This design was run with a modified .lib file in place of the original IHP SG13G2 PDK's. Gate delays, capacitances and power were changed (see the excerpt below), so these are not the results of the original IHP SG13G2. The PDK's .lef, .gds and wire RC files are unchanged.

### src/rtl/perceptron_comm_ctrl.sv
// Host packet controller for the perceptron: parses opcodes, commits weight/input words
// atomically and serialises responses. Define COMM_RX_TIMEOUT_EN for the inter-byte timeout.
module perceptron_comm_ctrl #(
    parameter int fp_integer_width  = 4,
    parameter int fp_fract_width    = 12,
    parameter int rx_timeout_cycles = 120000
) (
    input  logic                                     clk,
    input  logic                                     rst_n,
    input  logic                                     rx_new_value,
    input  logic [7:0]                               rx_data,
    input  logic                                     tx_busy,
    output logic                                     tx_start,
    output logic [7:0]                               tx_data,
    input  logic                                     result,
    output logic [fp_integer_width+fp_fract_width-1:0] weight1,
    output logic [fp_integer_width+fp_fract_width-1:0] weight2,
    output logic [fp_integer_width+fp_fract_width-1:0] input1,
    output logic [fp_integer_width+fp_fract_width-1:0] input2,
    output logic [4:0]                               cont_state
);

    if (fp_integer_width + fp_fract_width != 16 || rx_timeout_cycles < 1) begin : g_param_check
        $error("perceptron_comm_ctrl: word width must be 16 and rx_timeout_cycles >= 1");
    end

    typedef enum logic [4:0] {
        IDLE         = 5'd0,
        RX_PAYLOAD   = 5'd1,
        COMMIT       = 5'd2,
        TX_LOAD      = 5'd3,
        TX_WAIT_BUSY = 5'd4,
        TX_WAIT_DONE = 5'd5
    } state_t;

    state_t      state, state_n;
    logic        rx_prev;
    logic        wr_inputs, wr_inputs_n;
    logic [1:0]  byte_cnt, byte_cnt_n;
    logic [31:0] shadow, shadow_n;
    logic [55:0] resp, resp_n;
    logic [2:0]  tx_left, tx_left_n;
    logic        tx_start_n;
    logic [7:0]  tx_data_n;
    logic [15:0] weight1_n, weight2_n, input1_n, input2_n;
    logic        byte_take;
`ifdef COMM_RX_TIMEOUT_EN
    localparam logic [31:0] TMO_LAST = 32'(rx_timeout_cycles - 1);
    logic [31:0] tmo_cnt, tmo_cnt_n;
`endif

    assign byte_take  = rx_new_value & ~rx_prev;
    assign cont_state = state;

    always_ff @(posedge clk or negedge rst_n) begin
        if (!rst_n) begin
            state     <= IDLE;
            rx_prev   <= 1'b0;
            wr_inputs <= 1'b0;
            byte_cnt  <= '0;
            shadow    <= '0;
            resp      <= '0;
            tx_left   <= '0;
            tx_start  <= 1'b0;
            tx_data   <= '0;
            weight1   <= '0;
            weight2   <= '0;
            input1    <= '0;
            input2    <= '0;
`ifdef COMM_RX_TIMEOUT_EN
            tmo_cnt   <= '0;
`endif
        end else begin
            state     <= state_n;
            rx_prev   <= rx_new_value;
            wr_inputs <= wr_inputs_n;
            byte_cnt  <= byte_cnt_n;
            shadow    <= shadow_n;
            resp      <= resp_n;
            tx_left   <= tx_left_n;
            tx_start  <= tx_start_n;
            tx_data   <= tx_data_n;
            weight1   <= weight1_n;
            weight2   <= weight2_n;
            input1    <= input1_n;
            input2    <= input2_n;
`ifdef COMM_RX_TIMEOUT_EN
            tmo_cnt   <= tmo_cnt_n;
`endif
        end
    end

    always_comb begin
        state_n     = state;
        wr_inputs_n = wr_inputs;
        byte_cnt_n  = byte_cnt;
        shadow_n    = shadow;
        resp_n      = resp;
        tx_left_n   = tx_left;
        tx_start_n  = tx_start;
        tx_data_n   = tx_data;
        weight1_n   = weight1;
        weight2_n   = weight2;
        input1_n    = input1;
        input2_n    = input2;
`ifdef COMM_RX_TIMEOUT_EN
        tmo_cnt_n   = tmo_cnt;
`endif
        case (state)
            IDLE: begin
                if (byte_take) begin
                    case (rx_data)
                        8'd5: begin
                            resp_n    = {8'd100, weight1, weight2, 8'h00, 7'b0, result};
                            tx_left_n = 3'd6;
                            state_n   = TX_LOAD;
                        end
                        8'd50, 8'd51: begin
                            wr_inputs_n = rx_data[0];
                            byte_cnt_n  = '0;
`ifdef COMM_RX_TIMEOUT_EN
                            tmo_cnt_n   = '0;
`endif
                            state_n     = RX_PAYLOAD;
                        end
                        default: begin
                            resp_n    = {8'd102, 48'h0};
                            tx_left_n = '0;
                            state_n   = TX_LOAD;
                        end
                    endcase
                end
            end
            RX_PAYLOAD: begin
                if (byte_take) begin
                    shadow_n   = {shadow[23:0], rx_data};
                    byte_cnt_n = byte_cnt + 2'd1;
`ifdef COMM_RX_TIMEOUT_EN
                    tmo_cnt_n  = '0;
`endif
                    if (byte_cnt == 2'd3) state_n = COMMIT;
                end
`ifdef COMM_RX_TIMEOUT_EN
                // Staged bytes are simply abandoned; the next write refills the shadow.
                else if (tmo_cnt == TMO_LAST) begin
                    resp_n    = {8'd102, 48'h0};
                    tx_left_n = '0;
                    state_n   = TX_LOAD;
                end else begin
                    tmo_cnt_n = tmo_cnt + 32'd1;
                end
`endif
            end
            COMMIT: begin
                if (wr_inputs) begin
                    input1_n = shadow[31:16];
                    input2_n = shadow[15:0];
                end else begin
                    weight1_n = shadow[31:16];
                    weight2_n = shadow[15:0];
                end
                resp_n    = {8'd101, 48'h0};
                tx_left_n = '0;
                state_n   = TX_LOAD;
            end
            TX_LOAD: begin
                tx_data_n  = resp[55:48];
                tx_start_n = 1'b1;
                state_n    = TX_WAIT_BUSY;
            end
            TX_WAIT_BUSY: begin
                if (tx_busy) begin
                    tx_start_n = 1'b0;
                    state_n    = TX_WAIT_DONE;
                end
            end
            TX_WAIT_DONE: begin
                if (!tx_busy) begin
                    if (tx_left != 3'd0) begin
                        resp_n    = {resp[47:0], 8'h00};
                        tx_left_n = tx_left - 3'd1;
                        state_n   = TX_LOAD;
                    end else begin
                        state_n = IDLE;
                    end
                end
            end
            default: state_n = IDLE;
        endcase
    end

endmodule
### config.mk
export PLATFORM = ihp-sg13g2
export DESIGN_NAME = perceptron_comm_ctrl
export DESIGN_NICKNAME = d
export VERILOG_FILES = /design/src/rtl/perceptron_comm_ctrl.sv
export SDC_FILE = /design/constraint.sdc
export NUM_CORES = 1
export LEC_CHECK = 0
export ABC_AREA = 0
export BUFFER_PORTS_ARGS = -buffer_cell sg13g2_buf_2
export CAP_MARGIN = 5
export CORE_ASPECT_RATIO = 1.75
export CORE_MARGIN = 20
export CORE_UTILIZATION = 40
export CTS_CLUSTER_DIAMETER = 50
export CTS_CLUSTER_SIZE = 8
export DETAILED_ROUTE_END_ITERATION = 10
export LIB_FILES = /design/modified/sg13g2_stdcell_typ_1p20V_25C.lib
export PLACE_DENSITY = 0.58
export SETUP_SLACK_MARGIN = 0.3
export SKIP_LAST_GASP = 1
export SYNTH_ARGS = -nofsm -noshare
export SYNTH_HDL_FRONTEND = slang
export SYNTH_SLANG_ARGS = --single-unit
### constraint.sdc
create_clock -name clk -period 2.4 [get_ports clk]
set_input_delay 0.6 -clock clk [delete_from_list [all_inputs] [get_ports clk]]
set_output_delay 0.6 -clock clk [all_outputs]
set_load 0.005 [all_outputs]
### ihp-sg13g2_excerpts/config.mk
# Some lines of ihp-sg13g2/config.mk
# A value set with ?= is a default, which the design's own settings replace.
export DONT_USE_CELLS += \
sg13g2_lgcp_1 \
sg13g2_sighold \
sg13g2_slgcp_1 \
sg13g2_dfrbp_2
export CORE_MARGIN ?= 17.5
export PLACE_DENSITY ?= 0.65
export MIN_ROUTING_LAYER    ?= Metal2
export MAX_ROUTING_LAYER    ?= Metal5
### ihp-sg13g2_excerpts/tech.lef
# Some lines of ihp-sg13g2/lef/sg13g2_tech.lef
LAYER Metal2
  TYPE ROUTING ;
  DIRECTION VERTICAL ;
  PITCH 0.48 ;
  WIDTH 0.20 ;
END Metal2
LAYER Metal3
  TYPE ROUTING ;
  DIRECTION HORIZONTAL ;
  PITCH 0.42 ;
  WIDTH 0.20 ;
END Metal3
LAYER Metal4
  TYPE ROUTING ;
  DIRECTION VERTICAL ;
  PITCH 0.48 ;
  WIDTH 0.20 ;
END Metal4
LAYER Metal5
  TYPE ROUTING ;
  DIRECTION HORIZONTAL ;
  PITCH 0.42 ;
  WIDTH 0.20 ;
END Metal5
# Some lines of ihp-sg13g2/lef/sg13g2_stdcell.lef
SITE CoreSite
  CLASS CORE ;
  SIZE 0.48 BY 3.78 ;
END CoreSite
### ihp-sg13g2_excerpts/setRC.tcl
# Some lines of ihp-sg13g2/setRC.tcl
# kohm/um and pF/um, for estimates until the routed wires are extracted.
set_layer_rc -layer Metal2 -resistance 2.53519E-03 -capacitance 1.69121E-04
set_layer_rc -layer Metal3 -resistance 1.54329E-03 -capacitance 1.82832E-04
set_layer_rc -layer Metal4 -resistance 6.31424E-04 -capacitance 1.66454E-04
set_layer_rc -layer Metal5 -resistance 6.84051E-04 -capacitance 8.57431E-05
set_wire_rc -signal -resistance 2.07259E-03 -capacitance 1.73072E-04
set_wire_rc -clock -resistance 2.48603E-03 -capacitance 1.44812E-04
### ihp-sg13g2_excerpts/modified/cells.lib
/* modified .lib (not the original values) */
/* Excerpt of the modified library that the flow read. It holds, for a selection of cell families,
   the type with the most instances after synthesis (run 1). It also covers part of the worst setup
   path after synthesis (run 1). Some of that path's arcs have their delay table, with only the
   index points near the path's slews and loads. Where several tables fit an arc's edges, the
   slowest sets its delay; tables that set no delay on this path are left out. The other tables are
   samples, cut to their first index points. Everything else is left out. */
/* /design/modified/sg13g2_stdcell_typ_1p20V_25C.lib (modified) */
library (sg13g2_stdcell_typ_1p20V_25C) {
  delay_model : table_lookup;
  capacitive_load_unit (1,pf);
  leakage_power_unit : "1pW";
  time_unit : "1ns";
  voltage_unit : "1V";
  nom_voltage : 1.2;
  power_lut_template (POWER_7x7ds1) {
    variable_1 : input_transition_time;
    variable_2 : total_output_net_capacitance;
  }
  lu_table_template (TIMING_DELAY_7x7ds1) {
    variable_1 : input_net_transition;
    variable_2 : total_output_net_capacitance;
  }
  power_lut_template (passive_POWER_7x1ds1) {
    variable_1 : input_transition_time;
  }
  cell (sg13g2_a221oi_1) {
    area : 14.5152;
    pin (Y) {
      direction : "output";
      function : "!((A1*A2)+(B1*B2)+C1)";
      max_capacitance : 0.3;
      timing () {
        related_pin : "B1";
        timing_sense : negative_unate;
        timing_type : combinational;
        when : "(A1 * !A2 * B2 * !C1)";
        cell_rise (TIMING_DELAY_7x7ds1) {
          index_1 ("0.0186, 0.0966");
          index_2 ("0.001, 0.0234");
          values ( \
            "0.0973443, 0.302157", \
            "0.124547, 0.332469" \
          );
        }
      }
    }
    pin (A1) {
      direction : "input";
      capacitance : 0.00317421;
    }
    pin (A2) {
      direction : "input";
      capacitance : 0.00321264;
    }
    pin (B1) {
      direction : "input";
      capacitance : 0.00312925;
    }
    pin (B2) {
      direction : "input";
      capacitance : 0.00323203;
    }
    pin (C1) {
      direction : "input";
      capacitance : 0.00305581;
    }
  }
  cell (sg13g2_a22oi_1) {
    area : 10.8486;
    cell_leakage_power : 274.953;
    pin (Y) {
      direction : "output";
      function : "!((A1*A2)+(B1*B2))";
      max_capacitance : 0.3;
    }
    pin (A1) {
      direction : "input";
      capacitance : 0.00332086;
    }
    pin (A2) {
      direction : "input";
      capacitance : 0.00331239;
    }
    pin (B1) {
      direction : "input";
      capacitance : 0.00325052;
    }
    pin (B2) {
      direction : "input";
      capacitance : 0.00322647;
    }
  }
  cell (sg13g2_and2_1) {
    area : 9.072;
    cell_leakage_power : 214.672;
    pin (X) {
      direction : "output";
      function : "(A*B)";
      max_capacitance : 0.3;
      timing () {
        related_pin : "A";
        timing_sense : positive_unate;
        timing_type : combinational;
        cell_rise (TIMING_DELAY_7x7ds1) {
          index_1 ("0.0186, 0.0966, 0.174");
          index_2 ("0.001, 0.0234");
          values ( \
            "0.108728, 0.221534", \
            "0.161519, 0.275922", \
            "0.196162, 0.31192" \
          );
        }
      }
    }
    pin (A) {
      direction : "input";
      capacitance : 0.00310192;
    }
    pin (B) {
      direction : "input";
      capacitance : 0.00309407;
    }
  }
  cell (sg13g2_buf_16) {
    area : 45.36;
    pin (X) {
      direction : "output";
      function : "A";
      max_capacitance : 4.8;
      timing () {
        related_pin : "A";
        timing_sense : positive_unate;
        timing_type : combinational;
        cell_rise (TIMING_DELAY_7x7ds1) {
          index_1 ("0.0186, 0.0966");
          index_2 ("0.001, 0.3744");
          values ( \
            "0.0688426, 0.159829", \
            "0.11514, 0.207594" \
          );
        }
      }
    }
    pin (A) {
      direction : "input";
      capacitance : 0.0180729;
    }
  }
  cell (sg13g2_buf_2) {
    area : 9.072;
    pin (X) {
      direction : "output";
      function : "A";
      max_capacitance : 0.6;
      timing () {
        related_pin : "A";
        timing_sense : positive_unate;
        timing_type : combinational;
        cell_fall (TIMING_DELAY_7x7ds1) {
          index_1 ("0.0966, 0.174");
          index_2 ("0.001, 0.0468, 0.078");
          values ( \
            "0.119714, 0.196983, 0.240308", \
            "0.149054, 0.228666, 0.272178" \
          );
        }
      }
    }
    pin (A) {
      direction : "input";
      capacitance : 0.00277642;
    }
  }
  cell (sg13g2_buf_8) {
    area : 23.5872;
    cell_leakage_power : 678.836;
    pin (X) {
      direction : "output";
      function : "A";
      max_capacitance : 2.4;
    }
    pin (A) {
      direction : "input";
      capacitance : 0.00907973;
    }
  }
  cell (sg13g2_dfrbpq_1) {
    area : 48.9888;
    cell_leakage_power : 490.095;
    pin (Q) {
      direction : "output";
      function : "IQ";
      max_capacitance : 0.3;
      timing () {
        related_pin : "CLK";
        timing_sense : non_unate;
        timing_type : rising_edge;
        cell_rise (TIMING_DELAY_7x7ds1) {
          index_1 ("0.0186, 0.0966");
          index_2 ("0.001, 0.0234, 0.039");
          values ( \
            "0.212584, 0.301316, 0.360226", \
            "0.263681, 0.353195, 0.412262" \
          );
        }
      }
    }
    pin (CLK) {
      direction : "input";
      capacitance : 0.00324053;
      internal_power () {
        rise_power (passive_POWER_7x1ds1) {
          index_1 ("0.0186, 0.0966");
          values ( \
            "0.00927931, 0.00895482" \
          );
        }
      }
    }
    pin (D) {
      direction : "input";
      capacitance : 0.00166096;
    }
    pin (RESET_B) {
      direction : "input";
      capacitance : 0.00595139;
    }
    ff (IQ,IQN) {
      clear : "RESET_B'";
      clocked_on : "CLK";
      next_state : "D";
    }
  }
  cell (sg13g2_inv_1) {
    area : 5.4432;
    cell_leakage_power : 65.5233;
    pin (Y) {
      direction : "output";
      function : "!(A)";
      max_capacitance : 0.3;
      timing () {
        related_pin : "A";
        timing_sense : negative_unate;
        timing_type : combinational;
        cell_rise (TIMING_DELAY_7x7ds1) {
          index_1 ("0.0186, 0.0966");
          index_2 ("0.001, 0.0234, 0.039");
          values ( \
            "0.0246776, 0.101876, 0.153764", \
            "0.0478001, 0.152855, 0.20681" \
          );
        }
      }
    }
    pin (A) {
      direction : "input";
      capacitance : 0.00298215;
    }
  }
  cell (sg13g2_mux2_1) {
    area : 18.144;
    cell_leakage_power : 411.386;
    pin (X) {
      direction : "output";
      function : "(!S*A0)+(S*A1)";
      max_capacitance : 0.3;
      timing () {
        related_pin : "A0";
        timing_sense : positive_unate;
        timing_type : combinational;
        cell_rise (TIMING_DELAY_7x7ds1) {
          index_1 ("0.0186, 0.0966, 0.174");
          index_2 ("0.001, 0.0234");
          values ( \
            "0.115088, 0.217964", \
            "0.166823, 0.270183", \
            "0.202027, 0.306689" \
          );
        }
      }
      internal_power () {
        related_pin : "S";
        rise_power (POWER_7x7ds1) {
          index_1 ("0.0186, 0.0966, 0.174");
          index_2 ("0.001, 0.0234, 0.039");
          values ( \
            "0.012889, 0.0134295, 0.0134685", \
            "0.0127593, 0.0132724, 0.0133553", \
            "0.012715, 0.0131275, 0.013215" \
          );
        }
      }
    }
    pin (A0) {
      direction : "input";
      capacitance : 0.0030308;
    }
    pin (A1) {
      direction : "input";
      capacitance : 0.00314422;
    }
    pin (S) {
      direction : "input";
      capacitance : 0.00550484;
    }
  }
  cell (sg13g2_nand2_1) {
    area : 7.2576;
    cell_leakage_power : 139.742;
    pin (Y) {
      direction : "output";
      function : "!(A*B)";
      max_capacitance : 0.3;
    }
    pin (A) {
      direction : "input";
      capacitance : 0.00259734;
    }
    pin (B) {
      direction : "input";
      capacitance : 0.00268031;
    }
  }
  cell (sg13g2_nand2_2) {
    area : 10.8864;
    pin (Y) {
      direction : "output";
      function : "!(A*B)";
      max_capacitance : 0.6;
      timing () {
        related_pin : "B";
        timing_sense : negative_unate;
        timing_type : combinational;
        cell_fall (TIMING_DELAY_7x7ds1) {
          index_1 ("0.0186, 0.0966, 0.174");
          index_2 ("0.001, 0.0468, 0.078");
          values ( \
            "0.0466203, 0.185127, 0.277551", \
            "0.0797241, 0.236513, 0.329932", \
            "0.0983096, 0.280367, 0.378019" \
          );
        }
      }
    }
    pin (A) {
      direction : "input";
      capacitance : 0.00503246;
    }
    pin (B) {
      direction : "input";
      capacitance : 0.00514182;
    }
  }
  cell (sg13g2_nor2_1) {
    area : 7.2576;
    cell_leakage_power : 82.0943;
    pin (Y) {
      direction : "output";
      function : "!(A+B)";
      max_capacitance : 0.3;
    }
    pin (A) {
      direction : "input";
      capacitance : 0.00294946;
    }
    pin (B) {
      direction : "input";
      capacitance : 0.00283149;
    }
  }
  cell (sg13g2_nor3_2) {
    area : 16.3296;
    pin (Y) {
      direction : "output";
      function : "!(A+B+C)";
      max_capacitance : 0.6;
      timing () {
        related_pin : "A";
        timing_sense : negative_unate;
        timing_type : combinational;
        cell_rise (TIMING_DELAY_7x7ds1) {
          index_1 ("0.0186, 0.0966");
          index_2 ("0.001, 0.0468, 0.078");
          values ( \
            "0.0781988, 0.307455, 0.461248", \
            "0.106277, 0.338096, 0.492446" \
          );
        }
      }
    }
    pin (A) {
      direction : "input";
      capacitance : 0.0055869;
    }
    pin (B) {
      direction : "input";
      capacitance : 0.00557925;
    }
    pin (C) {
      direction : "input";
      capacitance : 0.00540469;
    }
  }
  cell (sg13g2_o21ai_1) {
    area : 9.072;
    cell_leakage_power : 250.747;
    pin (Y) {
      direction : "output";
      function : "!((A1+A2)*B1)";
      max_capacitance : 0.3;
      timing () {
        related_pin : "B1";
        timing_sense : negative_unate;
        timing_type : combinational;
        when : "(!A1 * A2)";
        cell_rise (TIMING_DELAY_7x7ds1) {
          index_1 ("0.0186, 0.0966");
          index_2 ("0.001, 0.0234");
          values ( \
            "0.0332884, 0.131906", \
            "0.0634898, 0.187015" \
          );
        }
      }
      internal_power () {
        related_pin : "B1";
        rise_power (POWER_7x7ds1) {
          index_1 ("0.0186, 0.0966");
          index_2 ("0.001, 0.0234");
          values ( \
            "0.00239933, 0.00312693", \
            "0.00218205, 0.00279254" \
          );
        }
      }
    }
    pin (A1) {
      direction : "input";
      capacitance : 0.00367499;
    }
    pin (A2) {
      direction : "input";
      capacitance : 0.00364125;
    }
    pin (B1) {
      direction : "input";
      capacitance : 0.0034985;
    }
  }
  cell (sg13g2_or3_1) {
    area : 12.7008;
    cell_leakage_power : 132.896;
    pin (X) {
      direction : "output";
      function : "(A+B+C)";
      max_capacitance : 0.3;
      timing () {
        related_pin : "A";
        timing_sense : positive_unate;
        timing_type : combinational;
        cell_rise (TIMING_DELAY_7x7ds1) {
          index_1 ("0.0186, 0.0966, 0.174");
          index_2 ("0.001, 0.0234");
          values ( \
            "0.0839233, 0.171856", \
            "0.137075, 0.22552", \
            "0.173211, 0.263076" \
          );
        }
      }
    }
    pin (A) {
      direction : "input";
      capacitance : 0.00321685;
    }
    pin (B) {
      direction : "input";
      capacitance : 0.00313426;
    }
    pin (C) {
      direction : "input";
      capacitance : 0.00297982;
    }
  }
  cell (sg13g2_tielo) {
    area : 7.2576;
    cell_leakage_power : 81.5657;
    pin (L_LO) {
      direction : "output";
      function : "0";
    }
  }
}
The following results are with the modified .lib, not the original.
### Use of the excerpt's cells after synthesis (run 1)

Cells by type:

| library cell | number | area of all instances (um2) |
|---|---|---|
| dfrbpq_1 | 157 | 7691.2 |
| mux2_1 | 103 | 1868.8 |
| o21ai_1 | 52 | 471.7 |
| nand2_1 | 51 | 370.1 |
| a22oi_1 | 26 | 282.1 |
| buf_8 | 17 | 401.0 |
| nand2_2 | 11 | 119.8 |
| nor2_1 | 8 | 58.1 |
| inv_1 | 7 | 38.1 |
| buf_2 | 6 | 54.4 |
| and2_1 | 4 | 36.3 |
| nor3_2 | 3 | 49.0 |
| buf_16 | 2 | 90.7 |
| a221oi_1 | 1 | 14.5 |
| or3_1 | 1 | 12.7 |
| tielo | 1 | 7.3 |
| types not in the excerpt (17) | 52 | 538.9 |
| all cells | 502 | 12104.7 |

### Cell delays on the worst setup path before layout (run 1)

Ideal clock, no wire load.

| start of the path | value |
|---|---|
| kind | input to register |
| input arrival | 0.6000 ns |

Arc by arc:

| library cell | timing arc | edge in and out | input slew (ns) | fanout | load capacitance (pF) | arc delay (ns) |
|---|---|---|---|---|---|---|
| nor3_2 | A to Y | fall to rise | 0.0000 | 2 | 0.0056 | 0.0946 |
| nand4_1 | D to Y | rise to fall | 0.0792 | 1 | 0.0027 | 0.1626 |
| buf_2 | A to X | fall to fall | 0.0994 | 5 | 0.0140 | 0.1427 |
| a221oi_1 | B1 to Y | fall to rise | 0.0453 | 1 | 0.0041 | 0.1351 |
| buf_4 | A to X | rise to rise | 0.1243 | 4 | 0.0358 | 0.1874 |
| buf_16 | A to X | rise to rise | 0.0686 | 10 | 0.0712 | 0.1158 |
| buf_16 | A to X | rise to rise | 0.0413 | 10 | 0.0536 | 0.0952 |
| nand2_2 | B to Y | rise to fall | 0.0347 | 1 | 0.0034 | 0.0609 |
| o21ai_1 | B1 to Y | fall to rise | 0.0434 | 1 | 0.0016 | 0.0460 |

| at the end point | value |
|---|---|
| arrival time | 1.6402 ns |
| required time | 2.2174 ns |
| path slack | 0.5772 ns |

The following results are with the modified .lib, not the original.
==> results of run 1 <==
-- flip-flops by register name, summed over array words and instances, names as in the netlist --
name / flops
shadow: 32
resp: 42
byte_cnt: 2
tx_left: 3
tx_start: 1
rx_prev: 1
wr_inputs: 1
input2: 16
input1: 16
weight2: 16
cont_state: 3
tx_data: 8
weight1: 16
-- cells in the final DEF, fill, tap and decap left out, types with 2 or more instances in the layout --
| cell | n |
|---|---|
| a21oi_1 | 10 |
| a22oi_1 | 26 |
| and2_1 | 4 |
| buf_1 | 69 |
| buf_16 | 16 |
| buf_2 | 101 |
| buf_4 | 2 |
| buf_8 | 34 |
| dfrbpq_1 | 157 |
| inv_1 | 10 |
| mux2_1 | 103 |
| nand2_1 | 51 |
| nand2_2 | 11 |
| nand2b_1 | 2 |
| nand3_1 | 4 |
| nand4_1 | 4 |
| nor2_1 | 8 |
| nor3_1 | 7 |
| nor3_2 | 3 |
| nor4_1 | 2 |
| o21ai_1 | 52 |
| tielo | 2 |
-- timing repair --
action                                  CTS  global route
gates resized for setup                   0             2
setup buffers                             0             0
endpoints found under the setup margin    0             8
-- worst max-delay path, cell delays in order (launching register included) --
cell	delay, ps
dfrbpq_1	340
buf_1	230
nand2b_2	150
nor2_1	150
buf_1	210
buf_2	190
buf_2	180
a22oi_1	110
o21ai_1	150
-- power by group through the flow --
stage                     Sequential (W)  Combinational (W)  Clock, W
final                            0.00422            0.00151   0.00274
after global routing             0.00431            0.00165   0.00289
after CTS                        0.00424            0.00153   0.00277
after detailed placement         0.00427            0.00152         0
after global placement           0.00427            0.00151         0
after floorplan                  0.00407            0.00120         0
-- layout make-up --
type / count / area (µm²)
inverter: 8 / 45.36
clock buffer: 49 / 1504
tie: 2 / 14.52
fill: 1674 / 15320
clock inverter: 3 / 16.33
timing repair buffer: 173 / 1470
sequential: 157 / 7691
multi-input combinational: 297 / 3656
-- how the worst max path moves through the flow --
stage	endpoint	depth (start not counted)	slack [ps]	startpoint
2_1_floorplan	resp[36]	9	580	rx_data[6]
3_3_place_gp	resp[28]	8	210	rx_data[6]
3_5_place_dp	resp[35]	8	120	rx_data[6]
4_1_cts	resp[36]	8	380	cont_state[0]
5_1_grt	resp[46]	8	310	cont_state[0]
6_report	resp[36]	8	480	cont_state[0]
-- through the flow --
stage          instances  setup WS, ps
6_report             689         480.3
3_3_place_gp         637         209.4
2_1_floorplan        503         577.2
5_1_grt              689         305.1
4_1_cts              689         375.5
3_5_place_dp         637         116.3
-- routing by layer --
metal,vias up,share of wire [%]
Metal5,-,0
Metal2,1997,57
Metal4,0,1.1
Metal1,2281,-
Metal3,56,41
-- cells by family (layout without fill, tap and decap cells) --
kind of cell | count (synthesis) | after routing | synth area share (%)
flops | 157 | 157 | 63.54
buf+inv | 47 | 233 | 6.206
mux | 103 | 103 | 15.44
simple gates | 104 | 104 | 7.555
other cells | 1 | 2 | 0.05996
compound gates | 90 | 90 | 7.202
==> run_results.csv, run 1 <==
group,metric,value,unit
floorplanning,core,29720,µm²
timing,drv_fanout,1,
global_routing,grt_use_metal2,17.54,%
synthesis,synth_area_leaders,"dfrbpq_1, mux2_1, o21ai_1",
synthesis,yosysWarnings,1,
floorplanning,initial_core_util,40.73,%
floorplanning,die_h,270.1,µm
pwr,pwr-share-clk,32.3,%
synthesis,ys_types,33,
timing,clock_skew,8.193,ps
synthesis,synthCells,502,
clocking,root_buffer,"buf_8",
synthesis,yosysMostFrequentCell,"dfrbpq_1",
synthesis,synth_top_area_share,63.54,%
routing,wl_metal2,12.88,mm
timing,post-route-period-util,79.99,%
synthesis,ys_seq_area_share,63.54,%
clocking,cts_tree,"built",
global_routing,grt_util_metal4,0,%
min_path,hp-start,"rx_new_value",
clocking,cts_buffers,49,
global_routing,first_global_vias,4738,
clocking,cts.sinks,157,
run_status,status,"finished, violations left",
setup_path,reg2reg_to,"resp[36]",
global_routing,gr-usage-all-layers,6.726,%
pwr,p_total,0.008467,W
timing,totalNegativeSetupSlack,0,ps
floorplanning,die-area,46330,µm²
timing,setup_viol,0,
routing,drc,0,
routing,wl,22.42,mm
timing,rsz0062_at_grt,"false",
clocking,ctsHoldBuffers,0,
global_routing,grt-ovfl-total,0,
layout,fin_util,48.44,%
floorplanning,num_rows,60,
placed_design,place_area,12870,µm²
pwr,power_density,588.1,nW/µm²
setup_path,end_kind,"flip-flop",
layout,drive_above_1_share,24.67,%
global_routing,grt_pass1_wl,34.26,mm
flow_run,drv_cap,0,
pwr,swShare,23.84,%
global_routing,busiest_layer,"Metal2",
setup_path,crit_required,2680,ps
placed_design,io_buffer_count,88,
global_routing,grt_max_degree,17,
routing,initialDrtViolationCount,183,
synthesis,synth_top_flop_cell,"dfrbpq_1",
floorplanning,die_w,171.5,µm
timing,whs,253.1,ps
layout,num-nets-final,701,
routing,viasPerCell,6.290,
min_path,whs_path_depth,1,
setup_path,worstSetupPathType,"flip-flop to flip-flop",
timing,relSlewSlack,83.59,%
placed_design,place.gp.congestion,0.5084,
clocking,clk_pin_slew,30,ps
routing,vias,4334,
min_path,hold_class,"primary input to flip-flop",
setup_path,reg2reg_slack,480,ps
synthesis,synth_area,12110,µm²
timing,hold_viol,0,
synthesis,synth.avg_cell_area,24.11,µm²
routing,wl_metal4,257,µm
pwr,seqPwrFrac,49.8,%
pwr,vdd.ir_drop.worst,7.979,mV
min_path,whs_endpoint,"rx_prev",
routing,firstDrtPassIters,4,
setup_path,rr_startpoint,"cont_state[0]",
placed_design,dp_hpwl,17.24,mm
pwr,p_int,0.006447,W
global_routing,grt_use_metal3,10.11,%
routing,routed-wl-metal3,9.274,mm
layout,synthToLayoutAreaGrowth,18.93,%
global_routing,antenna_found_initial,0,
floorplanning,num_tap_cells,0,
setup_path,reg2regPathDepth,8,
floorplanning,ioPinCount,91,
clocking,insertion_delay,480,ps
layout,diodes,0,
routing,final_antenna_net_count,0,
synthesis,synth-seq-cells,157,
run_status,failed_checks,"fanout limit",
pwr,combPwrFrac,17.8,%
synthesis,synth_area_leader_cell,"dfrbpq_1",
setup_path,critPathLaunchType,"flip-flop",
clocking,htreeDepth,5,
timing,post-route-min-period,1920,ps
timing,max_freq,520.9,MHz
timing,slew_viol_final,0,
synthesis,ys_top_cells_by_count,"dfrbpq_1, mux2_1, o21ai_1",
routing,wl_per_cell,32.53,µm
clocking,clk_path_buf_depth,3,
setup_path,arrival,2200,ps
layout,design_area,14400,µm²
pwr,p_leak,1440,nW
timing,worst_pin_slew,411.5,ps
pwr,switching_power,0.002019,W
setup_path,worstPathMaxFanout,8,
(Power assumes the default switching activity.)
==> inputs of run 2 (changes only) <==
clock period = 2 ns   (was 2.4 ns; I/O delays follow)
The following results are with the modified .lib, not the original.
==> run 2 against run 1 <==
The run still ends with fanout limit unresolved. Critical path depth decreased by 2. Cell area increased by 5.6%. Clock skew increased by 2.5 ps. Die area unchanged. Routed wire length increased by 2.6%. Critical path type unchanged. Critical endpoint is now weight2[5]. Highest routed layer unchanged.
==> run_results.csv, run 2 (same netlist as run 1, synthesis figures left out) <==
group,metric,value,unit
setup_path,reg2regPathDepth,6,
routing,firstDrtPassIters,4,
min_path,whs_path_depth,1,
layout,multiInputGateArea,3698,µm²
floorplanning,die_h,270.1,µm
layout,drive_above_1_share,31.37,%
setup_path,rr_startpoint,"cont_state[1]",
layout,final_cells,714,
global_routing,first_global_vias,4805,
setup_path,worstSetupPathType,"flip-flop to flip-flop",
routing,wl_per_cell,32.20,µm
flow_run,drv_cap,0,
routing,wl_metal4,320,µm
global_routing,grt-ovfl-total,0,
routing,viasPerCell,6.245,
global_routing,antenna_found_initial,0,
placed_design,dp_hpwl,17.42,mm
timing,setup_viol,0,
clocking,root_buffer,"buf_8",
routing,initialDrtViolationCount,197,
layout,final_common_cell,"dfrbpq_1",
global_routing,grt_max_degree,17,
min_path,hold_class,"primary input to flip-flop",
setup_path,critPathLaunch,"cont_state[1]",
routing,wl,22.99,mm
setup_path,slowest_stage,"dfrbpq_2",
timing,drv_fanout,1,
layout,largest_reg_flops,42,
timing,max_freq,622.8,MHz
routing,routed-wl-metal3,9.643,mm
placed_design,io_buffer_count,88,
setup_path,worstPathMaxFanout,8,
floorplanning,initial_core_util,40.73,%
setup_path,cp.depth,6,
clocking,ctsHoldBuffers,0,
layout,diodes,0,
layout,fillCellCount,1615,
global_routing,gr-usage-all-layers,6.818,%
routing,drc,0,
clocking,clk_pin_slew,30,ps
pwr,p_total,0.01057,W
global_routing,grt_pass1_wl,34.77,mm
pwr,vdd.ir_drop.worst,13.52,mV
setup_path,critPathLaunchType,"flip-flop",
floorplanning,die-area,46330,µm²
layout,seqCellArea,7697,µm²
setup_path,path_cells,"nor2b_2 > nand2_2 > nor2_2 > buf_4 > buf_4 > mux2_1",
clocking,cts.sinks,157,
clocking,cts_tree,"built",
setup_path,crit_family,"simple AND/OR/NAND/NOR gates",
timing,hold_viol,0,
layout,final_cell_mix,"dfrbpq_1, buf_2, mux2_1, buf_8, buf_1",
timing,slew_viol_final,0,
floorplanning,die_w,171.5,µm
timing,totalNegativeSetupSlack,0,ps
setup_path,critPathCapture,"weight2[5]",
timing,post-route-period-util,80.29,%
floorplanning,num_rows,60,
setup_path,cpMostUsedCell,"buf_4",
setup_path,slowest_delay,300,ps
routing,final_antenna_net_count,0,
setup_path,arrival,1910,ps
clocking,cts_buffers,49,
floorplanning,ioPinCount,91,
routing,wl_metal2,13.03,mm
setup_path,reg2reg_slack,390,ps
layout,synthToLayoutAreaGrowth,25.55,%
timing,relSlewSlack,85.85,%
layout,reg_top3,"resp (42), shadow (32)",
timing,rsz0062_at_grt,"false",
floorplanning,core,29720,µm²
placed_design,dp.cells,647,
run_status,failed_checks,"fanout limit",
clocking,htreeDepth,5,
placed_design,place.gp.congestion,0.5147,
timing,post-route-min-period,1606,ps
setup_path,reg2reg_to,"weight2[5]",
routing,vias,4459,
clocking,clk_path_buf_depth,3,
layout,top_register,"resp",
setup_path,end_kind,"flip-flop",
pwr,p_leak,1391,nW
timing,whs,164.7,ps
layout,fin_util,51.14,%
routing,top_layer,"Metal4",
timing,clock_skew,10.72,ps
clocking,insertion_delay,480,ps
pwr,power_density,695.5,nW/µm²
layout,num-nets-final,726,
setup_path,crit_required,2310,ps
run_status,status,"finished, violations left",
floorplanning,num_tap_cells,0,
setup_path,path_buf_inv,2,
timing,worst_pin_slew,354.7,ps
-- run 2: worst register-to-register path, stage by stage (launching register included) --
cell      delay [ps]
dfrbpq_2         300
nor2b_2          190
nand2_2          170
nor2_2           130
buf_4            200
buf_4            190
mux2_1           260
-- run 2: power breakdown --
| part | switching (W) | total [W] | internal, W |
|---|---|---|---|
| Sequential | 0.000539 | 0.00507 | 0.00453 |
| Combinational | 0.000848 | 0.00221 | 0.00136 |
| Clock | 0.00111 | 0.00329 | 0.00217 |
| Total | 0.00250 | 0.0106 | 0.00807 |
-- run 2: area by class of cell --
class | count | area share (%)
Sequential cell | 157 | 50.64
Multi-Input combinational cell | 297 | 24.33
Timing Repair Buffer | 198 | 14.60
Clock buffer | 49 | 9.896
Inverter | 8 | 0.3342
Clock inverter | 3 | 0.1074
Tie cell | 2 | 0.09550
-- run 2: what timing repair did --
item / 4_1_cts / 5_1_grt
setup buffers: 4 / 11
endpoints found under the setup margin: 86 / 116
endpoints found under the hold margin: 0 / 0
cloned: 0 / 0
pin swaps: 2 / 10
gates resized for setup: 20 / 29
-- run 2: worst min-delay path by stage --
stage | from | to | slack, ps
2_1_floorplan | resp[54] | resp[54] | 360
3_5_place_dp | resp[50] | resp[50] | 380
6_report | rx_new_value | rx_prev | 160
5_1_grt | rx_new_value | rx_prev | 120
3_3_place_gp | resp[53] | resp[53] | 380
4_1_cts | rx_new_value | rx_prev | 140
-- run 2: metrics by stage --
| step | instance area (µm²) | setup slack [ps] |
|---|---|---|
| after floorplan | 12110 | 305.2 |
| after global placement | 13180 | -151.2 |
| after detailed placement | 13190 | -327.1 |
| after CTS | 14840 | 290.4 |
| after global routing | 15200 | 269.1 |
| final | 15200 | 394.3 |
-- run 2: metal layers --
metal,up-vias,global-route usage [%]
Metal1,2326,-
Metal3,60,10.29
Metal4,0,0
Metal2,2073,17.72
Metal5,-,0
==> inputs of run 3 (changes only) <==
clock period = 1.65 ns   (was 2 ns; I/O delays follow)
The following results are with the modified .lib, not the original.
==> run 3 against run 2 <==
The run still ends with fanout limit unresolved. Clock skew down 5.8 ps. Register-to-register slack got worse by 270 ps. Combinational power is 45% higher. First-iteration DRC count is 10% higher. Non-clock buffer count is 58 higher. Die area stayed put. Largest power group unchanged.
==> run_results.csv, run 3 (same netlist as run 1, synthesis figures left out) <==
group,metric,value,unit
timing,whs,70.13,ps
layout,final_common_cell,"dfrbpq_1",
layout,reg_top3,"resp (42), shadow (32)",
routing,vias,4704,
flow_run,drv_cap,0,
setup_path,reg2reg_to,"tx_left[2]",
setup_path,slowest_delay,290,ps
pwr,p_leak,1317,nW
timing,setup_viol,0,
pwr,p_int,0.01018,W
global_routing,grt-ovfl-total,0,
timing,post-route-period-util,92.36,%
floorplanning,ioPinCount,91,
timing,relSlewSlack,87.19,%
timing,drv_fanout,1,
clocking,cts.sinks,157,
placed_design,place.gp.congestion,0.5091,
setup_path,critPathCapture,"tx_left[2]",
timing,slew_viol_final,0,
setup_path,slowest_stage,"dfrbpq_2",
pwr,power_density,821.2,nW/µm²
global_routing,grt_pass1_wl,36.23,mm
clocking,clk_path_buf_depth,3,
layout,seqCellArea,7762,µm²
floorplanning,initial_core_util,40.73,%
floorplanning,num_tap_cells,0,
layout,multiInputGateArea,3776,µm²
clocking,ctsHoldBuffers,0,
setup_path,critPathLaunch,"cont_state[0]",
pwr,combPwrFrac,24.0,%
pwr,seqPwrFrac,46.2,%
min_path,hold_class,"primary input to flip-flop",
layout,final_cell_mix,"dfrbpq_1, buf_2, mux2_1, buf_1, buf_8",
run_status,status,"finished, violations left",
timing,hold_viol,0,
clocking,cts_buffers,49,
timing,totalNegativeSetupSlack,0,ps
global_routing,gr-usage-all-layers,7.095,%
global_routing,grt_max_degree,17,
setup_path,path_buf_inv,4,
routing,wl_per_cell,31.21,µm
pwr,pwr-share-clk,29.9,%
floorplanning,num_rows,60,
setup_path,rr_startpoint,"cont_state[0]",
floorplanning,core,29720,µm²
setup_path,crit_family,"buffers and inverters",
pwr,switching_power,0.003208,W
routing,wl,24.13,mm
run_status,failed_checks,"fanout limit",
placed_design,dp_hpwl,17.52,mm
floorplanning,die-area,46330,µm²
routing,drc,0,
timing,rsz0062_at_grt,"true",
timing,worst_pin_slew,321.2,ps
clocking,cts_tree,"built",
placed_design,io_buffer_count,88,
clocking,htreeDepth,5,
global_routing,antenna_found_initial,0,
setup_path,path_cells,"inv_4 > and4_1 > a221oi_1 > buf_8 > buf_16 > buf_8 > o21ai_1 > o21ai_1",
placed_design,place_area,13500,µm²
pwr,p_total,0.01339,W
routing,viasPerCell,6.085,
timing,max_freq,656.2,MHz
layout,top_register,"resp",
setup_path,reg2regPathDepth,8,
layout,synthToLayoutAreaGrowth,34.65,%
layout,fillCellCount,1568,
setup_path,worstPathMaxFanout,7,
min_path,hp-start,"rx_new_value",
setup_path,end_kind,"flip-flop",
setup_path,arrival,1820,ps
layout,drive_above_1_share,39.33,%
layout,fin_util,54.85,%
timing,clock_skew,4.906,ps
routing,initialDrtViolationCount,217,
setup_path,cp.depth,8,
floorplanning,die_h,270.1,µm
clocking,root_buffer,"buf_8",
pwr,swShare,23.97,%
routing,firstDrtPassIters,4,
routing,final_antenna_net_count,0,
setup_path,worstSetupPathType,"flip-flop to flip-flop",
setup_path,critPathLaunchType,"flip-flop",
floorplanning,die_w,171.5,µm
layout,num-nets-final,784,
layout,largest_reg_flops,42,
layout,diodes,0,
clocking,clk_pin_slew,30,ps
layout,design_area,16300,µm²
pwr,vdd.ir_drop.worst,10.11,mV
timing,post-route-min-period,1524,ps
global_routing,first_global_vias,4931,
setup_path,reg2reg_slack,130,ps
clocking,insertion_delay,480,ps
setup_path,crit_required,1950,ps
==> run 3: worst min path at each step <==
| stage | slack (ps) | depth (start not counted) | to |
|---|---|---|---|
| final | 70 | 1 | rx_prev |
| after global placement | 380 | 2 | resp[50] |
| after global routing | 30 | 1 | rx_prev |
| after floorplan | 360 | 2 | resp[54] |
| after CTS | 40 | 1 | rx_prev |
| after detailed placement | 390 | 2 | resp[43] |
==> run 3: final cells by class <==
| cell class | count | area share [%] |
|---|---|---|
| tie cells | 2 | 0.08905 |
| flip-flops and latches | 157 | 47.62 |
| repair buffers | 256 | 19.42 |
| inverters | 8 | 0.3339 |
| clock buffers | 50 | 9.272 |
| clock inverters | 3 | 0.1002 |
| multi-input cells | 297 | 23.16 |
==> run 3: power by group through the flow <==
stage	combinational [W]	clock [W]	sequential, W
2_1_floorplan	0.00180	0	0.00592
3_3_place_gp	0.00248	0	0.00622
3_5_place_dp	0.00252	0	0.00623
4_1_cts	0.00299	0.00404	0.00622
5_1_grt	0.00344	0.00421	0.00629
6_report	0.00321	0.00400	0.00618
==> run 3: through the flow <==
step | setup slack [ps] | cells
2_1_floorplan | 42.66 | 503
3_3_place_gp | -258.1 | 665
3_5_place_dp | -502.2 | 666
4_1_cts | 165.6 | 748
5_1_grt | 47.49 | 773
6_report | 126.1 | 773
==> run 3: routing by layer <==
layer | routed length [µm] | global-route usage (%)
Metal2 | 13840 | 18.76
Metal3 | 9632 | 10.14
Metal4 | 660 | 0.4063
Metal5 | 0 | 0
==> run 3: what timing repair did <==
action	4_1_cts	5_1_grt
resized for setup	104	39
setup buffers	29	25
setup endpoints to repair	166	181
pin swaps	24	17
